### src/rtl/uart_pkg.sv
// rtl/uart_pkg.sv - shared UART types, constants and baud helper
package uart_pkg;

    localparam int DATA_BITS = 8;

    typedef enum logic [2:0] {
        IDLE,
        START,
        DATA,
        PARITY,
        STOP,
        GUARD
    } tx_state_t;

    function automatic int clks_per_bit(input int clk_freq, input int baud);
        return clk_freq / baud;
    endfunction

endpackage

### src/rtl/baud_tick_gen.sv
// rtl/baud_tick_gen.sv - bit-period counter with clear and end-of-bit tick
module baud_tick_gen #(
    parameter int CLKS_PER_BIT = 868
) (
    input  logic clk,
    input  logic rst_n,
    input  logic clear,
    output logic tick
);

    localparam int W = (CLKS_PER_BIT > 1) ? $clog2(CLKS_PER_BIT) : 1;
    localparam logic [W-1:0] LAST = W'(CLKS_PER_BIT - 1);

    logic [W-1:0] count;

    assign tick = !clear && (count == LAST);

    always_ff @(posedge clk) begin
        if (!rst_n) begin
            count <= '0;
        end else if (clear || tick) begin
            count <= '0;
        end else begin
            count <= count + W'(1);
        end
    end

endmodule

### src/rtl/uart_tx_serializer.sv
// rtl/uart_tx_serializer.sv - 8N1/8N2 UART transmitter; UART_TX_PARITY_EN adds an even parity bit
module uart_tx_serializer
    import uart_pkg::*;
#(
    parameter int CLK_FREQ     = 100000000,
    parameter int BAUD         = 115200,
    parameter int CLKS_PER_BIT = clks_per_bit(CLK_FREQ, BAUD),
    parameter int STOP_BITS    = 1
) (
    input  logic       clk,
    input  logic       rst_n,
    input  logic       start,
    input  logic [7:0] data,
    output logic       t,
    output logic       r_next,
    output logic       busy
);

    localparam logic [2:0] LAST_DATA = 3'(DATA_BITS - 1);
    localparam logic [2:0] LAST_STOP = 3'(STOP_BITS - 1);

    tx_state_t            state;
    logic [DATA_BITS-1:0] shreg;
    logic [2:0]           idx;
    logic                 tick;
    logic                 clear;
`ifdef UART_TX_PARITY_EN
    logic                 parity;
`endif

    // Every timed state leaves on a tick, so the counter is already 0 there;
    // only the untimed states need an explicit hold.
    assign clear = (state == IDLE) || (state == GUARD);

    baud_tick_gen #(
        .CLKS_PER_BIT(CLKS_PER_BIT)
    ) u_baud (
        .clk   (clk),
        .rst_n (rst_n),
        .clear (clear),
        .tick  (tick)
    );

    always_ff @(posedge clk) begin
        if (!rst_n) begin
            state  <= IDLE;
            t      <= 1'b1;
            r_next <= 1'b0;
            busy   <= 1'b0;
            shreg  <= '0;
            idx    <= '0;
`ifdef UART_TX_PARITY_EN
            parity <= 1'b0;
`endif
        end else begin
            r_next <= 1'b0;
            case (state)
                IDLE: begin
                    t <= 1'b1;
                    if (start) begin
                        shreg <= data;
                        idx   <= '0;
                        t     <= 1'b0;
                        busy  <= 1'b1;
                        state <= START;
`ifdef UART_TX_PARITY_EN
                        parity <= ^data;
`endif
                    end
                end
                START: begin
                    if (tick) begin
                        idx   <= '0;
                        t     <= shreg[0];
                        state <= DATA;
                    end
                end
                DATA: begin
                    if (tick) begin
                        shreg <= shreg >> 1;
                        idx   <= idx + 3'd1;
                        if (idx == LAST_DATA) begin
`ifdef UART_TX_PARITY_EN
                            t     <= parity;
                            state <= PARITY;
`else
                            t     <= 1'b1;
                            state <= STOP;
`endif
                        end else begin
                            t <= shreg[1];
                        end
                    end
                end
`ifdef UART_TX_PARITY_EN
                PARITY: begin
                    if (tick) begin
                        idx   <= '0;
                        t     <= 1'b1;
                        state <= STOP;
                    end
                end
`endif
                STOP: begin
                    t <= 1'b1;
                    if (tick) begin
                        if (idx == LAST_STOP) begin
                            idx    <= '0;
                            r_next <= 1'b1;
                            state  <= GUARD;
                        end else begin
                            idx <= idx + 3'd1;
                        end
                    end
                end
                GUARD: begin
                    t     <= 1'b1;
                    busy  <= 1'b0;
                    state <= IDLE;
                end
                default: begin
                    t     <= 1'b1;
                    busy  <= 1'b0;
                    state <= IDLE;
                end
            endcase
        end
    end

endmodule

### config.mk
export PLATFORM = asap7
export DESIGN_NAME = uart_tx_serializer
export DESIGN_NICKNAME = d
export VERILOG_FILES = /design/src/rtl/uart_pkg.sv /design/src/rtl/baud_tick_gen.sv /design/src/rtl/uart_tx_serializer.sv
export SDC_FILE = /design/constraint.sdc
export NUM_CORES = 1
export LEC_CHECK = 0
export BUFFER_PORTS_ARGS = -buffer_cell BUFx2_ASAP7_75t_R
export CAP_MARGIN = 25
export CORE_ASPECT_RATIO = 1.75
export CORE_MARGIN = 2
export CORE_UTILIZATION = 53
export CORNER = TC
export CTS_CLUSTER_SIZE = 28
export DETAILED_ROUTE_END_ITERATION = 16
export MAX_ROUTING_LAYER = M5
export PLACE_DENSITY = 0.8
export SYNTH_ARGS = -nofsm -noshare
export SYNTH_HDL_FRONTEND = slang
export SYNTH_HIERARCHICAL = 1
export SYNTH_MINIMUM_KEEP_SIZE = 0
export SYNTH_SLANG_ARGS = --single-unit
### constraint.sdc
# times in ps, capacitances in fF
create_clock -name clk -period 340 [get_ports clk]
set_input_delay 17 -clock clk [delete_from_list [all_inputs] [get_ports clk]]
set_output_delay 17 -clock clk [all_outputs]
set_load 1 [all_outputs]
==> impl_metrics.env, run 1 <==
export IMPL_drcViolationCount=0
export IMPL_start_util_pct=55.5
export IMPL_ys_flop_type="DFFHQNx1"
export IMPL_drt_total_wl_um=346
export IMPL_cts_sinks=27
export IMPL_ys_ff_latch=27
export IMPL_setup_viol=0
export IMPL_fin_tns_setup_ps=0
export IMPL_pre_cts_ws_ps=5.24
export IMPL_synthesis_nets=172
export IMPL_vdd_drop_max_mv=4.90
export IMPL_path_clk_slew_ps=49
export IMPL_post_synth_and_or_nand_nor_area_fraction_pct=31.5
export IMPL_die_w_um=8.77
export IMPL_portBuffers=13
export IMPL_worstSetupPathType="flip-flop to flip-flop"
export IMPL_grt_max_degree=19
export IMPL_tightest_slew_ps=73.3
export IMPL_rsz0062_at_grt="no"
export IMPL_async_reset_ff_share_pct=0
export IMPL_ios=14
export IMPL_hold_viol=0
export IMPL_core_um2=38.1
export IMPL_outcome="finished clean"
export IMPL_die_area_um2=108
export IMPL_track_usage_pct=5.05
export IMPL_clock_path_buffers=2
export IMPL_clk_latency_ps=53
export IMPL_syn_area_um2=21.1
export IMPL_synth_xor_area_share_pct=2.28
export IMPL_cp_slowest_stage_delay_ps=62
export IMPL_grt_overflow_total=0
export IMPL_slew_headroom_pct=77.1
export IMPL_critical_path_most_common_cell="OR4x1"
export IMPL_grt_pass1_wl_um=577
export IMPL_critPathLaunchType="flip-flop"
export IMPL_cp_required_ps=382
export IMPL_finClkSkew_ps=5.26
export IMPL_postCtsSetupRepairBufs=0
export IMPL_grt_pass1_vias=1403
export IMPL_path_cells="OR4x1, OR4x1, NOR2x2, OR2x2, OA211x2, AO211x2, AND5x1, AO21x2"
export IMPL_synth_cells=161
export IMPL_wl_m3_um=184
export IMPL_arrival_ps=371
export IMPL_wire_per_inst_um=1.43
export IMPL_use_m2_pct=6.85
export IMPL_fp_dieH_um=12.4
export IMPL_cts_root_buffer="BUFx2"
export IMPL_route_m4_wl_um=28
export IMPL_yosysWarningCount=33
export IMPL_cp_max_fo=9
export IMPL_use_m3_pct=8.91
export IMPL_drive_above_1_share_pct=41.2
export IMPL_period_needed_ps=329
export IMPL_firstDrtPassIters=4
export IMPL_synthAdderAreaFrac_pct=0
export IMPL_yosysTopAreaCell="DFFHQNx1"
export IMPL_post_route_util_pct=64.8
export IMPL_synth_comb_area_leader="simple AND/OR/NAND/NOR gates"
export IMPL_ys_seq_area_share_pct=37.3
export IMPL_cp_buffers_inverters=0
export IMPL_wl_m2_um=126
export IMPL_drt_iter0_drc=38
export IMPL_place_congestion=0.561
export IMPL_gr_usage_m4_pct=1.69
export IMPL_ant_nets=0
export IMPL_vias_per_cell=5.90
export IMPL_syn_mean_instance_area_um2=0.131
export IMPL_num_rows=30
export IMPL_cp_slowest_cell="DFFHQNx1"
export IMPL_drv_slew=0
export IMPL_min_path_type="input pin to flip-flop"
export IMPL_vias=1429
export IMPL_synth_compound_area_share_pct=22.2
export IMPL_busiest_layer="M3"
export IMPL_synth_area_leaders="DFFHQNx1 37%, NAND2x1 5.8%, OA211x2 5.5%, AO21x1 5.0%, AND3x1 4.6%"
export IMPL_maxCapViolCount=0
export IMPL_dpl_hpwl_um=274
export IMPL_total_leakage_power_nw=21.5
export IMPL_tritoncts="built"
export IMPL_syn2layout_area_growth_pct=16.6
export IMPL_max_freq_mhz=3040
export IMPL_cp_top_family="simple AND/OR/NAND/NOR gates"
export IMPL_nNetsFinal=194
export IMPL_diodes=0
export IMPL_synth_top_area_share_pct=37.3
export IMPL_min_period_over_period_pct=96.7
export IMPL_power_density_mw_per_mm2=8520
export IMPL_synth_cell_types=35
export IMPL_end_kind="flip-flop"
export IMPL_cts_buffers=3
export IMPL_h_tree_depth=1
export IMPL_fin_ws_ps=11.3
-- layout by cell type, fill, tap and decap left out, drive strengths merged, types with 2 or more instances in the layout --
cell type | Yosys | routed
AND3 | 13 | 13
AO21 | 13 | 13
XOR2 | 2 | 2
OA21 | 8 | 8
OR4 | 3 | 3
OR3 | 5 | 5
NOR3 | 2 | 2
OR2 | 5 | 5
OAI21 | 3 | 3
AND4 | 4 | 4
BUF | 8 | 29
OA211 | 10 | 10
AOI21 | 2 | 2
AND2 | 10 | 10
NAND2 | 15 | 15
DFFHQN | 27 | 27
NOR2 | 10 | 10
AO32 | 2 | 2
INV | 11 | 11
-- final cells by class --
type / instances / area, um^2
Timing Repair Buffer: 25 / 1.97
Inverter: 11 / 0.510
Fill cell: 206 / 13.4
Sequential cell: 27 / 7.87
Clock buffer: 4 / 0.656
Tap cell: 60 / 1.75
Multi-Input combinational cell: 115 / 11.9
-- synth_stat cells (all sizes together) (4+ instances only) --
| cell type | instances |
|---|---|
| AND2 | 10 |
| AND3 | 13 |
| AND4 | 4 |
| AO21 | 13 |
| BUF | 8 |
| DFFHQN | 27 |
| INV | 11 |
| NAND2 | 15 |
| NOR2 | 10 |
| OA21 | 8 |
| OA211 | 10 |
| OR2 | 5 |
| OR3 | 5 |
-- cell families (layout without fill, tap and decap cells) --
| group | count (synthesis) | in the layout |
|---|---|---|
| and+or+nand+nor | 70 | 70 |
| AOI/OAI and AO/OA | 42 | 42 |
| xor gates and xnor gates | 3 | 3 |
| DFF | 27 | 27 |
| buffers and inverters | 19 | 40 |
-- sequential cells by signal, indices dropped and copies added (netlist names) --
register,flops
shreg,8
idx,3
r_next,1
t,1
u_baud/count,10
busy,1
state,3
-- power breakdown --
group	switching [W]	internal [W]	leakage (nW)	total, W
registers	0.00000345	0.0000997	5.99	0.000103
logic	0.0000182	0.0000202	14.6	0.0000384
clock network	0.0000302	0.0000383	0.921	0.0000684
-- layer usage --
layer | part of all wire [%] | vias to the layer above
M7 | 0 | -
M6 | 0 | 0
M4 | 8.1 | 11
M2 | 36 | 765
M3 | 53 | 44
M5 | 2.0 | 0
M1 | - | 609
-- final timing paths --
check | endpoint | cells after the start | startpoint | slack, ps
min reg2reg | u_baud/count[4]$_SDFF_PP0_ | 2 | u_baud/count[4]$_SDFF_PP0_ | 69
min | shreg[1]$_SDFFE_PN0P_ | 3 | data[1] | 7
max | idx[1]$_SDFFE_PN0P_ | 8 | u_baud/count[1]$_SDFF_PP0_ | 11
max reg2reg | idx[1]$_SDFFE_PN0P_ | 8 | u_baud/count[1]$_SDFF_PP0_ | 11
-- through the flow --
stage	power, W	std cells	hold slack (ps)	cell area [um^2]
final	0.000210	242	6.69	24.6
after global routing	0.000215	242	3.92	24.6
after CTS	0.000210	242	6.51	24.6
after detailed placement	0.000145	236	61.8	23.8
after global placement	0.000144	236	61.3	23.8
after floorplan	0.000140	161	35.8	21.1
-- repair_timing --
item / 4_1_cts / 5_1_grt
setup endpoints to repair: 1 / 0
endpoints found under the hold margin: 3 / 0
hold buffers: 2 / 0
resized for setup: 1 / 0
-- worst reg2reg max path, stage by stage (launching register included) --
cell and delay, ps:
DFFHQNx1 62, OR4x1 40, OR4x1 48, NOR2x2 28
OR2x2 28, OA211x2 30, AO211x2 25, AND5x1 41
AO21x2 18
Note: power is estimated with default switching activity, not from simulation.
==> inputs of run 2 (changes only) <==
--- a/config.mk
+++ b/config.mk
@@ -15,6 +15,7 @@
 export DETAILED_ROUTE_END_ITERATION = 16
 export MAX_ROUTING_LAYER = M5
 export PLACE_DENSITY = 0.8
+export REMOVE_ABC_BUFFERS = 1
 export SYNTH_ARGS = -nofsm -noshare
 export SYNTH_HDL_FRONTEND = slang
 export SYNTH_HIERARCHICAL = 1
==> constraint.sdc (replaced) <==
# times in ps, capacitances in fF
create_clock -name clk -period 270 [get_ports clk]
set_input_delay 13.5 -clock clk [delete_from_list [all_inputs] [get_ports clk]]
set_output_delay 13.5 -clock clk [all_outputs]
set_load 1 [all_outputs]
==> run 2 against run 1 <==
The run now ends with negative setup slack unresolved. Clock skew increased by 0.075 ps. Via count is 8.1% higher. Worst hold slack got worse by 2.3 ps. Fmax is 4.0% higher. Power up 16%. First-iteration DRC count shrank 2.6%. Register-to-register slack got worse by 57 ps. Sequential share of layout area shrank 1.1 points. Utilization increased by 2.3 points. Combinational power up 31%. Sequential power grew 26%.
==> impl_metrics.env, run 2 (synthesis results as in run 1) <==
export IMPL_finalPower_w=0.000243
export IMPL_die_w_um=8.77
export IMPL_violations="negative setup slack"
export IMPL_h_tree_depth=1
export IMPL_tightest_slew_ps=71.9
export IMPL_fin_ws_ps=-46.2
export IMPL_grt_pass1_vias=1517
export IMPL_drcViolationCount=0
export IMPL_cp_required_ps=311
export IMPL_grt_overflow_total=0
export IMPL_start_util_pct=55.5
export IMPL_path_cells="OR4x1, OR4x1, NOR2x1, OR2x2, OA211x2, AO211x2, AND5x1, AO21x2"
export IMPL_cp_slowest_stage_delay_ps=63
export IMPL_path_depth=8
export IMPL_instances_no_fill=255
export IMPL_critPathLaunch="u_baud/count[5]$_SDFF_PP0_"
export IMPL_grt_max_degree=19
export IMPL_clk_latency_ps=51
export IMPL_fillers=203
export IMPL_hold_viol=0
export IMPL_core_um2=38.1
export IMPL_path_clk_slew_ps=46
export IMPL_setup_viol=14
export IMPL_rsz0062_at_grt="yes"
export IMPL_layout_common_cells="27 x DFFHQNx1, 21 x BUFx3, 19 x BUFx2, 14 x NAND2x1, 12 x AO21x1"
export IMPL_critical_path_most_common_cell="OR4x1"
export IMPL_stdcell_area_um2=25.5
export IMPL_cts_resized=0
export IMPL_reg2reg_to="idx[1]$_SDFFE_PN0P_"
export IMPL_place_congestion=0.578
export IMPL_drt_total_wl_um=375
export IMPL_total_leakage_power_nw=23.6
export IMPL_maxCapViolCount=0
export IMPL_finClkSkew_ps=5.33
export IMPL_drt_iter0_drc=37
export IMPL_portBuffers=13
export IMPL_firstDrtPassIters=3
export IMPL_dp_cells=246
export IMPL_cp_max_fo=6
export IMPL_die_area_um2=108
export IMPL_outcome="complete, but fails checks"
export IMPL_ant_nets=0
export IMPL_cts_root_buffer="BUFx2"
export IMPL_timing_rr_start="u_baud/count[5]$_SDFF_PP0_"
export IMPL_dpl_hpwl_um=286
export IMPL_period_needed_ps=316
export IMPL_num_rows=30
export IMPL_cp_buffers_inverters=0
export IMPL_cp_slowest_cell="DFFHQNx1"
export IMPL_multi_input_area_um2=11.8
export IMPL_reg2reg_depth=8
export IMPL_post_route_util_pct=67.1
export IMPL_register_area_um2=7.87
export IMPL_clock_path_buffers=2
export IMPL_power_density_mw_per_mm2=9500
export IMPL_min_from="data[4]"
export IMPL_drv_slew=0
export IMPL_drive_above_1_share_pct=44.6
export IMPL_fp_dieH_um=12.4
export IMPL_critPathLaunchType="flip-flop"
export IMPL_diodes=0
export IMPL_reg2reg_setup_slack_ps=-46
export IMPL_cp_top_family="simple AND/OR/NAND/NOR gates"
export IMPL_slew_headroom_pct=77.5
export IMPL_vias=1545
export IMPL_wire_per_inst_um=1.47
export IMPL_hold_depth=3
export IMPL_cts_buffers=3
export IMPL_syn2layout_area_growth_pct=20.8
export IMPL_reg_top3="u_baud/count: 10 flops, shreg: 8 flops"
export IMPL_final_common_cell="DFFHQNx1"
export IMPL_arrival_ps=357
export IMPL_min_period_over_period_pct=117
export IMPL_placed_cell_area_um2=24.7
export IMPL_tritoncts="built"
export IMPL_largest_reg_flops=10
export IMPL_track_usage_pct=5.53
export IMPL_max_freq_mhz=3160
export IMPL_worstSetupPathType="flip-flop to flip-flop"
export IMPL_vias_per_cell=6.06
export IMPL_regMostFlops="u_baud/count"
export IMPL_holdPathEnd="shreg[4]$_SDFFE_PN0P_"
export IMPL_vdd_drop_max_mv=4.18
export IMPL_ios=14
export IMPL_min_path_type="input pin to flip-flop"
export IMPL_cts_sinks=27
export IMPL_end_kind="flip-flop"
export IMPL_nNetsFinal=207
export IMPL_grt_pass1_wl_um=623
run 2: metrics by stage:
stage                     hold slack, ps  TNS (ps)  worst slack, ps
after global placement              57.8      -544            -45.2
after floorplan                     16.6      -945            -75.9
after global routing                1.72      -707            -55.2
after detailed placement            58.4      -586            -47.2
final                               4.35      -571            -46.2
after CTS                           4.23      -568            -46.7
run 2: routing by layer:
layer | wire length (um) | GRT usage [%]
M2 | 122 | 7.33
M3 | 210 | 9.97
M4 | 32 | 1.69
M5 | 10 | 1.35
M6 | 0 | -
M7 | 0 | -
run 2: cell type report:
type / count / area share [%]
multi-input combinational: 115 / 46.3
clock buffer: 4 / 1.66
inverter: 11 / 2.00
timing repair buffer: 38 / 12.3
tap: 60 / 6.85
sequential: 27 / 30.8
run 2: worst max-delay path by stage:
stage / end
floorplan: idx[0]$_SDFFE_PN0P_
global placement: idx[1]$_SDFFE_PN0P_
detailed placement: shreg[3]$_SDFFE_PN0P_
CTS: idx[1]$_SDFFE_PN0P_
global route: shreg[2]$_SDFFE_PN0P_
finish: idx[1]$_SDFFE_PN0P_
run 2: power breakdown:
group | leakage [nW] | internal [W] | switching [W] | total [W]
sequential | 5.99 | 0.000126 | 0.00000467 | 0.000130
combinational | 17.1 | 0.0000270 | 0.0000232 | 0.0000502
clock | 0.512 | 0.0000271 | 0.0000350 | 0.0000621
run 2: worst reg2reg max path: stages, from the launching register on:
cell and delay [ps]:
DFFHQNx1 63, OR4x1 39, OR4x1 42, NOR2x1 27, OR2x2 27, OA211x2 29, AO211x2 25, AND5x1 36
AO21x2 18
run 2: timing repair:
item                                    4_1_cts  5_1_grt
setup buffers                                 3        2
hold buffers                                  2        0
endpoints found under the hold margin         5        0
endpoints found under the setup margin       16       16
gates cloned                                  0        1
pin swaps                                    13       13
==> inputs of run 3 (changes only) <==
--- a/config.mk
+++ b/config.mk
@@ -8,14 +8,15 @@
 export BUFFER_PORTS_ARGS = -buffer_cell BUFx2_ASAP7_75t_R
 export CAP_MARGIN = 25
 export CORE_ASPECT_RATIO = 1.75
-export CORE_MARGIN = 2
 export CORE_UTILIZATION = 53
 export CORNER = TC
 export CTS_CLUSTER_SIZE = 28
 export DETAILED_ROUTE_END_ITERATION = 16
+export GPL_TIMING_DRIVEN = 0
 export MAX_ROUTING_LAYER = M5
 export PLACE_DENSITY = 0.8
 export REMOVE_ABC_BUFFERS = 1
+export SETUP_SLACK_MARGIN = 2.0
 export SYNTH_ARGS = -nofsm -noshare
 export SYNTH_HDL_FRONTEND = slang
 export SYNTH_HIERARCHICAL = 1
==> run 3 against run 2 <==
The flow still finishes with violations (negative setup slack). Global-route usage up 3.4 points. Non-clock buffer count down 6. Clock power up 38%. Sequential power about the same. Setup slack better by 3.4 ps. Flip-flop and latch count unchanged. Via count down 3.0%. First-iteration DRC count up 2.7%. Critical path depth unchanged. Worst hold slack worse by 1.8 ps. Fmax up 1.1%. Largest cell class unchanged. Highest routed layer unchanged.
==> impl_metrics.env, run 3 (synthesis results as in run 1) <==
export IMPL_drv_slew=0
export IMPL_dp_cells=226
export IMPL_drive_above_1_share_pct=45.3
export IMPL_final_common_cell="DFFHQNx1"
export IMPL_slew_headroom_pct=77.9
export IMPL_finClkSkew_ps=5.74
export IMPL_maxCapViolCount=0
export IMPL_hold_viol=0
export IMPL_min_path_type="input pin to flip-flop"
export IMPL_portBuffers=13
export IMPL_start_util_pct=55.5
export IMPL_end_kind="flip-flop"
export IMPL_cp_slowest_stage_delay_ps=63
export IMPL_cts_sinks=27
export IMPL_multi_input_area_um2=12.0
export IMPL_wire_per_inst_um=1.51
export IMPL_fin_ws_ps=-42.9
export IMPL_fin_tns_setup_ps=-421
export IMPL_dpl_hpwl_um=249
export IMPL_layout_common_cells="25 x DFFHQNx1, 18 x BUFx2, 16 x BUFx3, 14 x NAND2x1, 12 x AO21x1"
export IMPL_fillers=194
export IMPL_syn2layout_area_growth_pct=20.8
export IMPL_largest_reg_flops=10
export IMPL_regMostFlops="u_baud/count"
export IMPL_drcViolationCount=0
export IMPL_grt_overflow_total=0
export IMPL_clock_path_buffers=2
export IMPL_pre_cts_ws_ps=-103
export IMPL_path_clk_slew_ps=49
export IMPL_reg_top3="u_baud/count: 10 flops, shreg: 8 flops"
export IMPL_num_rows=30
export IMPL_register_area_um2=7.90
export IMPL_finalPower_w=0.000268
export IMPL_power_density_mw_per_mm2=10500
export IMPL_cp_required_ps=312
export IMPL_tightest_slew_ps=70.8
export IMPL_setup_viol=14
export IMPL_critical_path_most_common_cell="OR4x1"
export IMPL_die_area_um2=70.1
export IMPL_diodes=0
export IMPL_max_freq_mhz=3200
export IMPL_cp_max_fo=5
export IMPL_cts_buffers=3
export IMPL_vdd_drop_max_mv=6.41
export IMPL_total_leakage_power_nw=23.3
export IMPL_drt_total_wl_um=377
export IMPL_place_congestion=0.566
export IMPL_cp_slowest_cell="DFFHQNx1"
export IMPL_cts_root_buffer="BUFx2"
export IMPL_rsz0062_at_grt="yes"
export IMPL_tritoncts="built"
export IMPL_drt_iter0_drc=38
export IMPL_period_needed_ps=313
export IMPL_grt_pass1_vias=1558
export IMPL_grt_pass1_wl_um=625
export IMPL_ant_nets=0
export IMPL_violations="negative setup slack"
export IMPL_path_cells="OR4x1, OR4x1, NOR2x2, OR2x2, OA211x2, AO211x2, AND5x1, AO21x2"
export IMPL_firstDrtPassIters=3
export IMPL_grt_max_degree=19
export IMPL_nNetsFinal=202
export IMPL_clk_latency_ps=53
export IMPL_ios=14
export IMPL_fp_dieH_um=10.4
export IMPL_critPathLaunchType="flip-flop"
export IMPL_vias=1499
export IMPL_min_period_over_period_pct=116
export IMPL_placed_cell_area_um2=22.9
export IMPL_arrival_ps=355
export IMPL_outcome="complete, but fails checks"
export IMPL_core_um2=38.1
export IMPL_die_w_um=6.77
export IMPL_instances_no_fill=250
export IMPL_h_tree_depth=1
export IMPL_worstSetupPathType="flip-flop to flip-flop"
export IMPL_track_usage_pct=8.96
export IMPL_vias_per_cell=6.00
export IMPL_stdcell_area_um2=25.5
## run 3: worst paths after layout
kind	to	start	cells past startpoint	slack, ps
worst max register to register	idx[1]$_SDFFE_PN0P_	u_baud/count[1]$_SDFF_PP0_	8	-43
worst min register to register	u_baud/count[4]$_SDFF_PP0_	u_baud/count[4]$_SDFF_PP0_	2	69
worst max-delay path	idx[1]$_SDFFE_PN0P_	u_baud/count[1]$_SDFF_PP0_	8	-43
worst min-delay path	shreg[2]$_SDFFE_PN0P_	data[2]	3	3
## run 3: worst max-delay path: cells and delay by family, from the launching register on
kind,cells,cell delay (ps)
compound gates,3,73
simple gates,5,165
flops,1,63
## run 3: layer usage
metal / track usage, % / vias up / routed length, um
M6: - / 0 / 0
M2: 11.9 / 812 / 129
M5: 2.09 / 0 / 7
M7: - / - / 0
M4: 1.44 / 11 / 12
M3: 17.0 / 49 / 227
M1: - / 627 / -
## run 3: area by class of cell
class	count	area share [%]
repair buffers	32	10.3
inverters	11	2.06
well taps	60	6.86
flip-flops and latches	27	31.0
clock buffers	4	2.57
multi-input cells	116	47.2
## run 3: report_power, final
group | internal, W | switching (W)
logic | 0.0000277 | 0.0000244
clock network | 0.0000482 | 0.0000375
registers | 0.000126 | 0.00000460
total | 0.000202 | 0.0000664
## run 3: repair_timing
action | in CTS | in global routing
pin swaps | 12 | 7
endpoints found under the hold margin | 5 | 0
endpoints found under the setup margin | 21 | 16
cloned | 1 | 0
resized for setup | 7 | 0
hold buffers | 2 | 0
setup buffers | 13 | 7
## run 3: per-stage QoR
step / utilization, % / hold slack [ps]
floorplan: - / 16.6
global placement: 60.2 / 58.1
detailed placement: 60.2 / 57.8
CTS: 66.1 / 2.62
global route: 67.0 / 0.833
finish: 67.0 / 2.60
